### src/rtl/mem_ctrl_be.sv
// Single-port word memory with byte strobes, registered responses and a sequential clear engine.
// Latency: response 1 cycle after the accepting edge; clear takes DEPTH cycles.
// Backpressure: req_ready low while clearing; responses cannot be stalled.
module mem_ctrl_be #(
    parameter int DATA_W = 32,
    parameter int DEPTH  = 16,
    parameter int ADDR_W = 8
) (
    input  logic                  clk,
    input  logic                  reset_n,
    input  logic                  req_valid,
    output logic                  req_ready,
    input  logic                  req_rw,
    input  logic [ADDR_W-1:0]     req_addr,
    input  logic [DATA_W-1:0]     req_wdata,
    input  logic [DATA_W/8-1:0]   req_wstrb,
    input  logic                  clr_req,
    output logic                  rsp_valid,
    output logic [DATA_W-1:0]     rsp_rdata,
    output logic                  rsp_err,
    output logic                  init_busy
);

    localparam int NB    = DATA_W / 8;
    localparam int IDX_W = (DEPTH > 1) ? $clog2(DEPTH) : 1;
    // One extra bit so DEPTH == 2**ADDR_W is representable in the range compare.
    localparam logic [ADDR_W:0]   LP_DEPTH = (ADDR_W + 1)'(DEPTH);
    localparam logic [ADDR_W-1:0] LP_LAST  = ADDR_W'(DEPTH - 1);

    typedef enum logic {
        ST_INIT = 1'b0,
        ST_IDLE = 1'b1
    } state_t;

    state_t            r_state;
    state_t            w_state_nxt;
    logic [ADDR_W-1:0] r_ptr;
    logic [ADDR_W-1:0] w_ptr_nxt;
    logic              w_ready;
    logic              w_busy;

    logic [DATA_W-1:0] r_mem [DEPTH];

    logic              r_rsp_valid;
    logic [DATA_W-1:0] r_rsp_rdata;
    logic              r_rsp_err;

    logic              w_accept;
    logic              w_in_range;
    logic [IDX_W-1:0]  w_req_idx;
    logic [IDX_W-1:0]  w_ptr_idx;
    logic [DATA_W-1:0] w_rd_word;

    assign w_accept   = req_valid & w_ready;
    assign w_in_range = ({1'b0, req_addr} < LP_DEPTH);
    assign w_req_idx  = req_addr[IDX_W-1:0];
    assign w_ptr_idx  = r_ptr[IDX_W-1:0];
    assign w_rd_word  = r_mem[w_req_idx];

    // State and clear-pointer registers; reset restarts the clear from word 0.
    always_ff @(posedge clk or negedge reset_n) begin
        if (!reset_n) begin
            r_state <= ST_INIT;
            r_ptr   <= '0;
        end else begin
            r_state <= w_state_nxt;
            r_ptr   <= w_ptr_nxt;
        end
    end

    // Next-state, clear-pointer advance and handshake/busy outputs.
    always_comb begin
        w_state_nxt = r_state;
        w_ptr_nxt   = r_ptr;
        w_ready     = 1'b0;
        w_busy      = 1'b0;
        case (r_state)
            ST_INIT: begin
                w_busy = 1'b1;
                // Saturating compare keeps the pointer inside the array.
                if (r_ptr >= LP_LAST) begin
                    w_ptr_nxt   = '0;
                    w_state_nxt = ST_IDLE;
                end else begin
                    w_ptr_nxt = r_ptr + 1'b1;
                end
            end
            ST_IDLE: begin
                w_ready = 1'b1;
                // A request in the same cycle is still served; the clear starts after.
                if (clr_req) begin
                    w_state_nxt = ST_INIT;
                    w_ptr_nxt   = '0;
                end
            end
            default: begin
                w_state_nxt = ST_INIT;
                w_ptr_nxt   = '0;
            end
        endcase
    end

    // Array writes: clear engine zeroes one word per cycle, otherwise strobed request writes.
    always_ff @(posedge clk) begin
        if (r_state == ST_INIT) begin
            r_mem[w_ptr_idx] <= '0;
        end else if (w_accept && req_rw && w_in_range) begin
            for (int k = 0; k < NB; k++) begin
                if (req_wstrb[k]) begin
                    r_mem[w_req_idx][8*k +: 8] <= req_wdata[8*k +: 8];
                end
            end
        end
    end

    // Registered response; read data holds across write acknowledgements.
    always_ff @(posedge clk or negedge reset_n) begin
        if (!reset_n) begin
            r_rsp_valid <= 1'b0;
            r_rsp_rdata <= '0;
            r_rsp_err   <= 1'b0;
        end else begin
            r_rsp_valid <= w_accept;
            if (w_accept) begin
                if (!w_in_range) begin
                    r_rsp_err   <= 1'b1;
                    r_rsp_rdata <= '0;
                end else begin
                    r_rsp_err <= 1'b0;
                    if (!req_rw) begin
                        r_rsp_rdata <= w_rd_word;
                    end
                end
            end
        end
    end

    assign req_ready = w_ready;
    assign init_busy = w_busy;
    assign rsp_valid = r_rsp_valid;
    assign rsp_rdata = r_rsp_rdata;
    assign rsp_err   = r_rsp_err;

endmodule
### config.mk
export PLATFORM = ihp-sg13g2
export DESIGN_NAME = mem_ctrl_be
export DESIGN_NICKNAME = d
export VERILOG_FILES = /design/src/rtl/mem_ctrl_be.sv
export SDC_FILE = /design/constraint.sdc
export NUM_CORES = 1
export LEC_CHECK = 0
export BUFFER_PORTS_ARGS = -buffer_cell sg13g2_buf_2
export CAP_MARGIN = 20
export CORE_MARGIN = 20
export CORE_UTILIZATION = 45
export CTS_CLUSTER_SIZE = 4
export DETAILED_ROUTE_END_ITERATION = 8
export RECOVER_POWER = 50
export SLEW_MARGIN = 5
export SYNTH_ARGS = -nofsm -noshare
export SYNTH_HDL_FRONTEND = slang
export SYNTH_SLANG_ARGS = --single-unit
### constraint.sdc
create_clock -name clk -period 2.84 [get_ports clk]
set_clock_uncertainty 0.1 [all_clocks]
set_input_delay 0.568 -clock clk [delete_from_list [all_inputs] [get_ports clk]]
set_output_delay 0.568 -clock clk [all_outputs]
set_load 0.05 [all_outputs]
==> impl_metrics.toml, run 1 <==
[status]
outcome = "finished with violations"
violations = "max-fanout violations"

[sta]
fmax_mhz = 405
fin_crit_sh_pct = 87.0
whs_ns = 0.173
max_slew_margin_pct = 67.4
slew_viol_final = 0
drv_fanout = 1
setup_viol = 0
tns_ns = 0
worst_pin_slew_ns = 0.816
rsz0062_at_grt = "false"
hold_viol = 0
fin_ws_ns = 0.368
min_period_ns = 2.47

[clocking]
clockRootBuffer = "buf_16"
clockBufferDepth = 4
insertion_delay_ns = 0.40
postCtsSetupRepairBufs = 0
cts.clk_slew.worst_paths_ns = 0.02
postCtsHoldBufs = 0
cts_tree = "built"
htree_levels = 5
ctsResizeCount = 0
numCtsBuffers = 187
clkSinkCount = 551

[floorplan]
die_y_um = 367
core_area_um2 = 105000
tap_cells = 0
die_area_um2 = 134000
rows = 85
io_pins = 85
die_w_um = 367
start_util_pct = 45.8

[cells_and_area]
diodes = 0
post-route-util_pct = 57.3
fin_nets = 2590
syn_to_final_growth_pct = 25.1
layout-drive-gt1-share_pct = 11.1

[critical_path]
cp_cell_sequence = "buf_1 -> or4_1 -> nor3_1 -> buf_2 -> buf_2 -> mux2_1 -> nand2_1 -> mux2_1"
startpoint_type = "input port"
crit_path_top_delay_cell = "nor3_1"
required_ns = 3.01
cp_max_fo = 8
critPathArrivalTime_ns = 2.64
worstSetupEndpointType = "flop"
critPathMaxStageDelay_ns = 0.48
path_class = "in2reg"

[yosys]
synth_top_cell_by_area = "dfrbpq_1"
synth_top_area_share_pct = 56.2
post-synth-top-count-cell = "mux2_1"
syn_inst = 1766
avgSynthCellArea_um2 = 27.2
synth_cell_types = 29
synth_ff_type = "dfrbpq_1"
syn_area_um2 = 48000
synthTopCellsByArea = "dfrbpq_1 (56%), mux2_1 (22%), mux4_1 (11%)"
yosysSeqAreaShare_pct = 56.2
ys_ff_latch = 551
ys_warn_count = 1
yosys-top-cells-count = "mux2_1 (574), dfrbpq_1 (551), buf_4 (149)"

[power_and_ir_drop]
switching_share_pct = 17.5
power.internal_uw = 21700
p_comb_share_pct = 8.4
ir_drop_v = 0.00990
clockPowerShare_pct = 51.1
p_leak_uw = 3.32
power_switching_uw = 4600
p_per_area_nw_per_um2 = 438
seqPwrFrac_pct = 40.5
fin_total_pwr_uw = 26300

[placement]
io_buffers = 84
hpwl_mm = 63.8
place_ws_ns = 0.153
place_congestion = 0.506

[route]
dr.pass1.iters = 4
detail_route.wl_per_cell_um = 35.4
drtIter0Drc = 471
vias = 15375
drc = 0
drtAntennaViolNets = 0
drt_wl_total_mm = 90.3
via_per_inst = 6.03

[global_routing]
grt_pass1_wl_mm = 135
grt_antenna_before_repair = 0
gr-total-overflow = 0
grt_pass1_vias = 17131
grtUsageTotal_pct = 8.86
grt_max_degree = 17

[run]
drv_cap = 0

[min_path]
holdCritPathClass = "reg2reg"
## metal layers
layer	vias up	global-route usage [%]	routed length [µm]
Metal1	8036	-	-
Metal2	7216	19.8	45600
Metal3	117	15.8	43600
Metal4	6	0.132	1010
Metal5	-	0	143
## power by group through the flow
stage          clock network, µW  logic (µW)  registers (µW)
6_report                   13400        2200           10700
5_1_grt                    13900        2360           10700
4_1_cts                    13500        2230           10700
3_5_place_dp                   0        2220           10700
3_3_place_gp                   0        2210           10700
2_1_floorplan                  0        1850           10700
## layout make-up
cell class / count / area [µm²]
inverters: 12 / 65.3
multi-input cells: 990 / 18100
clock inverters: 1 / 5.44
clock buffers: 197 / 8940
fillers: 4988 / 44800
flip-flops and latches: 551 / 27000
tie cells: 512 / 3720
repair buffers: 287 / 2180
## final timing paths
check,slack [ns],cells after the start,to,from
setup / recovery,0.37,8,r_mem[5][13],req_addr[6]
hold / removal,0.17,2,rsp_rdata[13],rsp_rdata[13]
setup reg to reg,0.46,7,r_mem[5][13],r_state
hold reg to reg,0.17,2,rsp_rdata[13],rsp_rdata[13]
max in group asynchronous,1.40,4,rsp_rdata[23],reset_n
min in group asynchronous,0.43,1,rsp_rdata[11],reset_n
## state kept, by name (all words and copies together), names as in the netlist
name,count
rsp_rdata,32
r_mem,512
r_ptr,4
rsp_valid,1
rsp_err,1
r_state,1
## critical path, delay by kind of cell
family | cells | cell delay, ns
buffers and inverters | 3 | 0.51
muxes | 2 | 0.42
and+or+nand+nor | 3 | 1.16
## cells by family (layout without fill, tap and decap cells)
logic type,count (synthesis),after routing,synth area share [%]
compound gates,71,71,1.58
buf+inv,224,497,5.87
flops,551,551,56.2
mux,714,714,32.6
other cells,1,512,0.0151
simple gates,205,205,3.70
## metrics by stage
step,instance area [µm²],std cells
2_1_floorplan,51700,2277
3_3_place_gp,51300,2352
3_5_place_dp,51300,2352
4_1_cts,60200,2550
5_1_grt,60000,2550
6_report,60000,2550
## cells in the final DEF, fill, tap and decap left out, drive strengths merged, types with 13 or more instances in the layout
cell,Yosys,layout
dfrbpq,551,551
nand2,112,112
mux4,134,134
nor2,26,26
tiehi,1,512
mux2,580,580
inv,12,13
and2,38,38
a22oi,32,32
buf,212,484
o21ai,26,26
Note: power is estimated with default switching activity, not from simulation.
==> run 2, diff against run 1 <==
==> constraint.sdc (replaced) <==
create_clock -name clk -period 2.84 [get_ports clk]
set_clock_uncertainty 0.1 [all_clocks]
set_input_delay 0.426 -clock clk [delete_from_list [all_inputs] [get_ports clk]]
set_output_delay 0.426 -clock clk [all_outputs]
set_load 0.05 [all_outputs]
==> run 2 against run 1 <==
  * The run still ends with max-fanout violations unresolved
  * Setup slack lost 0.10 ns
  * Maximum frequency shrank 4.0%
  * First-iteration DRC count grew 12%
  * Final cell count shrank 0.27%
  * Critical endpoint is now r_mem[12][29]
==> impl_metrics.toml, run 2 (synthesized netlist as in run 1, its figures left out) <==
[critical_path]
worstSetupEndpointType = "flop"
path_class = "in2reg"
startpoint = "req_wstrb[2]"
required_ns = 3.01
regToRegStartpoint = "r_state"
r2r_slack_ns = 0.35
startpoint_type = "input port"
cp_max_fo = 8
critPathArrivalTime_ns = 2.75

[global_routing]
grt_most_used_layer = "Metal2"
use_metal4_pct = 0.107
gr-total-overflow = 0
grt_pass1_wl_mm = 134
grt_antenna_before_repair = 0
grt_max_degree = 17
grtUsageTotal_pct = 8.80
grt_util_metal3_pct = 15.4
grt_use_metal2_pct = 20.1
grt_pass1_vias = 17118

[floorplan]
die_area_um2 = 134000
tap_cells = 0
core_area_um2 = 105000
start_util_pct = 45.8
die_w_um = 367
rows = 85
io_pins = 85
die_y_um = 367

[placement]
place_congestion = 0.503
placed_area_um2 = 51200
hpwl_mm = 63.8
io_buffers = 84

[route]
via_per_inst = 6.04
drt_wl_total_mm = 90.3
detail_route.wl_per_cell_um = 35.5
dr.pass1.iters = 4
drtAntennaViolNets = 0
drc = 0
drtIter0Drc = 529
vias = 15349

[power_and_ir_drop]
p_per_area_nw_per_um2 = 439
power.internal_uw = 21700
seqPwrFrac_pct = 40.5
power_switching_uw = 4600
clockPowerShare_pct = 51.2
p_comb_share_pct = 8.3
ir_drop_v = 0.00674
p_leak_uw = 3.32
switching_share_pct = 17.5

[run]
drv_cap = 0

[clocking]
cts.clk_slew.worst_paths_ns = 0.02
insertion_delay_ns = 0.40
postCtsHoldBufs = 0
htree_levels = 5
postCtsSetupRepairBufs = 0
clockBufferDepth = 4
clockRootBuffer = "buf_16"
ctsResizeCount = 0
numCtsBuffers = 187
cts_tree = "built"
clkSinkCount = 551

[sta]
drv_fanout = 1
hold_viol = 0
max_slew_margin_pct = 73.8
setup_viol = 0
fmax_mhz = 388
fin_crit_sh_pct = 90.6
worst_pin_slew_ns = 0.657
slew_viol_final = 0
rsz0062_at_grt = "false"
tns_ns = 0
min_period_ns = 2.57

[cells_and_area]
regMostFlops = "r_mem"
final_cell_area_um2 = 60000
syn_to_final_growth_pct = 24.9
diodes = 0
largest_reg_flops = 512
fin_nets = 2583
final_cell_mix = "mux2_1 (576), dfrbpq_1 (551), tiehi (512)"
layout-drive-gt1-share_pct = 10.6
final_common_cell = "mux2_1"

[status]
outcome = "finished with violations"
violations = "max-fanout violations"

[min_path]
holdCritStartpoint = "rsp_rdata[25]"
holdCritPathClass = "reg2reg"
-- run 2: through the flow --
stage                     setup slack (ns)  instances  utilization, %  power (µW)  hold WS, ns
after floorplan                       1.10       2277               -       12600        0.199
after global placement              0.0851       2345            48.8       12900        0.170
after CTS                            0.508       2543            57.3       26400        0.124
after global routing                 0.265       2543            57.2       26900        0.122
final                                0.266       2543            57.2       26300        0.172
after detailed placement            0.0537       2345            48.8       12900        0.173
-- run 2: cell type report --
| cell class | count | area, µm² |
|---|---|---|
| timing repair buffer | 280 | 2140 |
| tie | 512 | 3720 |
| multi-input combinational | 990 | 18100 |
| sequential | 551 | 27000 |
| inverter | 12 | 65.3 |
| clock inverter | 1 | 5.44 |
| clock buffer | 197 | 8940 |
| fill | 5033 | 44900 |
-- run 2: worst paths after layout --
| check | to | cells after the start |
|---|---|---|
| setup / recovery | r_mem[12][29] | 6 |
| hold / removal | rsp_rdata[25] | 2 |
| setup reg to reg | r_mem[12][29] | 7 |
| hold reg to reg | rsp_rdata[25] | 2 |
| max in group asynchronous | rsp_rdata[17] | 3 |
| min in group asynchronous | rsp_rdata[11] | 1 |
-- run 2: worst max-delay path: stages --
cell and delay (ns):
buf_1 0.09, nor4_1 0.56, mux2_1 0.32, a221oi_1 0.43, nand2_1 0.66, mux2_1 0.26
-- run 2: power by group through the flow --
| stage | logic, µW | clock network (µW) | registers [µW] |
|---|---|---|---|
| floorplan | 1850 | 0 | 10700 |
| global route | 2330 | 13900 | 10700 |
| finish | 2190 | 13500 | 10700 |
| global placement | 2200 | 0 | 10700 |
| CTS | 2210 | 13500 | 10700 |
| detailed placement | 2200 | 0 | 10700 |
-- run 2: routing by layer --
metal | wire [µm] | part of all wire, %
Metal4 | 1070 | 1.2
Metal3 | 43400 | 48
Metal5 | 52 | 0.058
Metal2 | 45800 | 51
==> run 3, diff against run 2 <==
CORE_MARGIN = 24   (was 20)
PLACE_DENSITY = 0.66   (was not set)
==> run 3 against run 2 <==
  * The flow still finishes with violations (max-fanout violations)
  * Highest routed layer unchanged
  * Register-to-register slack better by 0.06 ns
  * Routed wire length shrank 0.74%
  * Via count decreased by 0.31%
  * Critical path depth up 3
==> impl_metrics.toml, run 3 (synthesized netlist as in run 1, its figures left out) <==
[status]
outcome = "finished with violations"
violations = "max-fanout violations"

[floorplan]
start_util_pct = 45.8
core_area_um2 = 105000
io_pins = 85
die_w_um = 375
die_area_um2 = 140000
rows = 85
die_y_um = 375
tap_cells = 0

[power_and_ir_drop]
seqPwrFrac_pct = 40.6
clockPowerShare_pct = 51.1
power.internal_uw = 21700
ir_drop_v = 0.0120
power_switching_uw = 4560
p_comb_share_pct = 8.3
p_leak_uw = 3.32
fin_total_pwr_uw = 26300
p_per_area_nw_per_um2 = 439
switching_share_pct = 17.4

[cells_and_area]
diodes = 0
final_common_cell = "mux2_1"
regMostFlops = "r_mem"
layout-drive-gt1-share_pct = 10.5
fin_nets = 2569
final_cell_mix = "mux2_1 (578), dfrbpq_1 (551), tiehi (512)"
largest_reg_flops = 512
syn_to_final_growth_pct = 24.7

[clocking]
clockRootBuffer = "buf_16"
postCtsHoldBufs = 0
postCtsSetupRepairBufs = 0
clkSinkCount = 551
numCtsBuffers = 187
ctsResizeCount = 0
cts.clk_slew.worst_paths_ns = 0.02
insertion_delay_ns = 0.40
clockBufferDepth = 4
htree_levels = 5
cts_tree = "built"

[global_routing]
grtUsageTotal_pct = 8.31
grt_max_degree = 17
grt_antenna_before_repair = 0
gr-total-overflow = 0
grt_pass1_vias = 17134
grt_pass1_wl_mm = 135

[sta]
worst_pin_slew_ns = 0.851
fin_crit_sh_pct = 85.5
drv_fanout = 1
setup_viol = 0
fmax_mhz = 412
rsz0062_at_grt = "false"
max_slew_margin_pct = 66.0
min_period_ns = 2.43
hold_viol = 0
tns_ns = 0
slew_viol_final = 0

[critical_path]
cp_max_fo = 8
rr_worst_depth = 9
required_ns = 3.01
r2r_slack_ns = 0.41
critPathMostFrequentCell = "buf_1"
regToRegStartpoint = "r_state"
path_class = "reg2reg"
startpoint = "r_state"
critPathArrivalTime_ns = 2.60
timing.rr.end = "r_mem[5][16]"
cp_cell_sequence = "buf_1 -> nand3_1 -> nor3_1 -> buf_1 -> buf_1 -> mux2_1 -> nand2_1 -> buf_1 -> mux2_1"
worstSetupEndpoint = "r_mem[5][16]"
worstSetupEndpointType = "flop"
startpoint_type = "flop"
crit_path_top_delay_cell = "buf_1"
critPathMaxStageDelay_ns = 0.39

[route]
route.metal4.wl_mm = 1.17
vias = 15301
wl_metal2_mm = 46.6
drc = 0
drt_wl_total_mm = 89.6
drtIter0Drc = 514
via_per_inst = 6.05
drtAntennaViolNets = 0
dr_wl_metal3_mm = 41.9
detail_route.wl_per_cell_um = 35.4
dr.pass1.iters = 4

[min_path]
holdCritPathClass = "reg2reg"

[placement]
io_buffers = 84
hpwl_mm = 62.3
place_congestion = 0.489

[run]
drv_cap = 0
run 3: cell types whose count changed in the layout (fill, tap and decap cells not counted), sizes merged:
cell | previous run | this run
buf | 477 | 463
run 3: stage by stage:
stage	worst slack [ns]	cell area [µm²]	utilization (%)	instances	hold WS, ns
after floorplan	1.10	51700	-	2277	0.199
after global routing	0.274	59800	57.1	2529	0.131
after detailed placement	0.350	51100	48.7	2331	0.174
after CTS	0.563	60000	57.2	2529	0.127
after global placement	0.415	51100	48.7	2331	0.171
final	0.413	59800	57.1	2529	0.175
run 3: worst max-delay path, delay by kind of cell (launching register included):
family,cells,cell delay [ns]
mux,2,0.54
flops,1,0.24
simple gates,3,0.42
buf+inv,4,1.00
run 3: power groups by stage:
stage / Sequential [µW] / Clock (µW) / Combinational (µW)
global route: 10700 / 13900 / 2310
CTS: 10700 / 13500 / 2180
finish: 10700 / 13400 / 2170
detailed placement: 10700 / 0 / 2180
global placement: 10700 / 0 / 2180
floorplan: 10700 / 0 / 1850
run 3: layout make-up:
type | instances | area [µm²]
clock buffers | 197 | 8940
clock inverters | 1 | 5.44
fillers | 5052 | 45000
inverters | 12 | 65.3
multi-input cells | 990 | 18100
flip-flops and latches | 551 | 27000
tie cells | 512 | 3720
repair buffers | 266 | 2030
run 3: worst min path at each step:
stage,from,endpoint,slack [ns],depth (start not counted)
after floorplan,r_mem[12][0],r_mem[12][0],0.20,1
after global routing,req_valid,rsp_valid,0.13,2
after CTS,req_valid,rsp_valid,0.13,2
after global placement,rsp_rdata[25],rsp_rdata[25],0.17,2
final,rsp_rdata[30],rsp_rdata[30],0.18,2
after detailed placement,rsp_rdata[22],rsp_rdata[22],0.17,2
run 3: per-layer routing:
metal / GRT usage [%] / part of all wire (%)
Metal2: 19.4 / 52
Metal3: 14.2 / 47
Metal4: 0.0415 / 1.3
Metal5: 0 / 0.0033
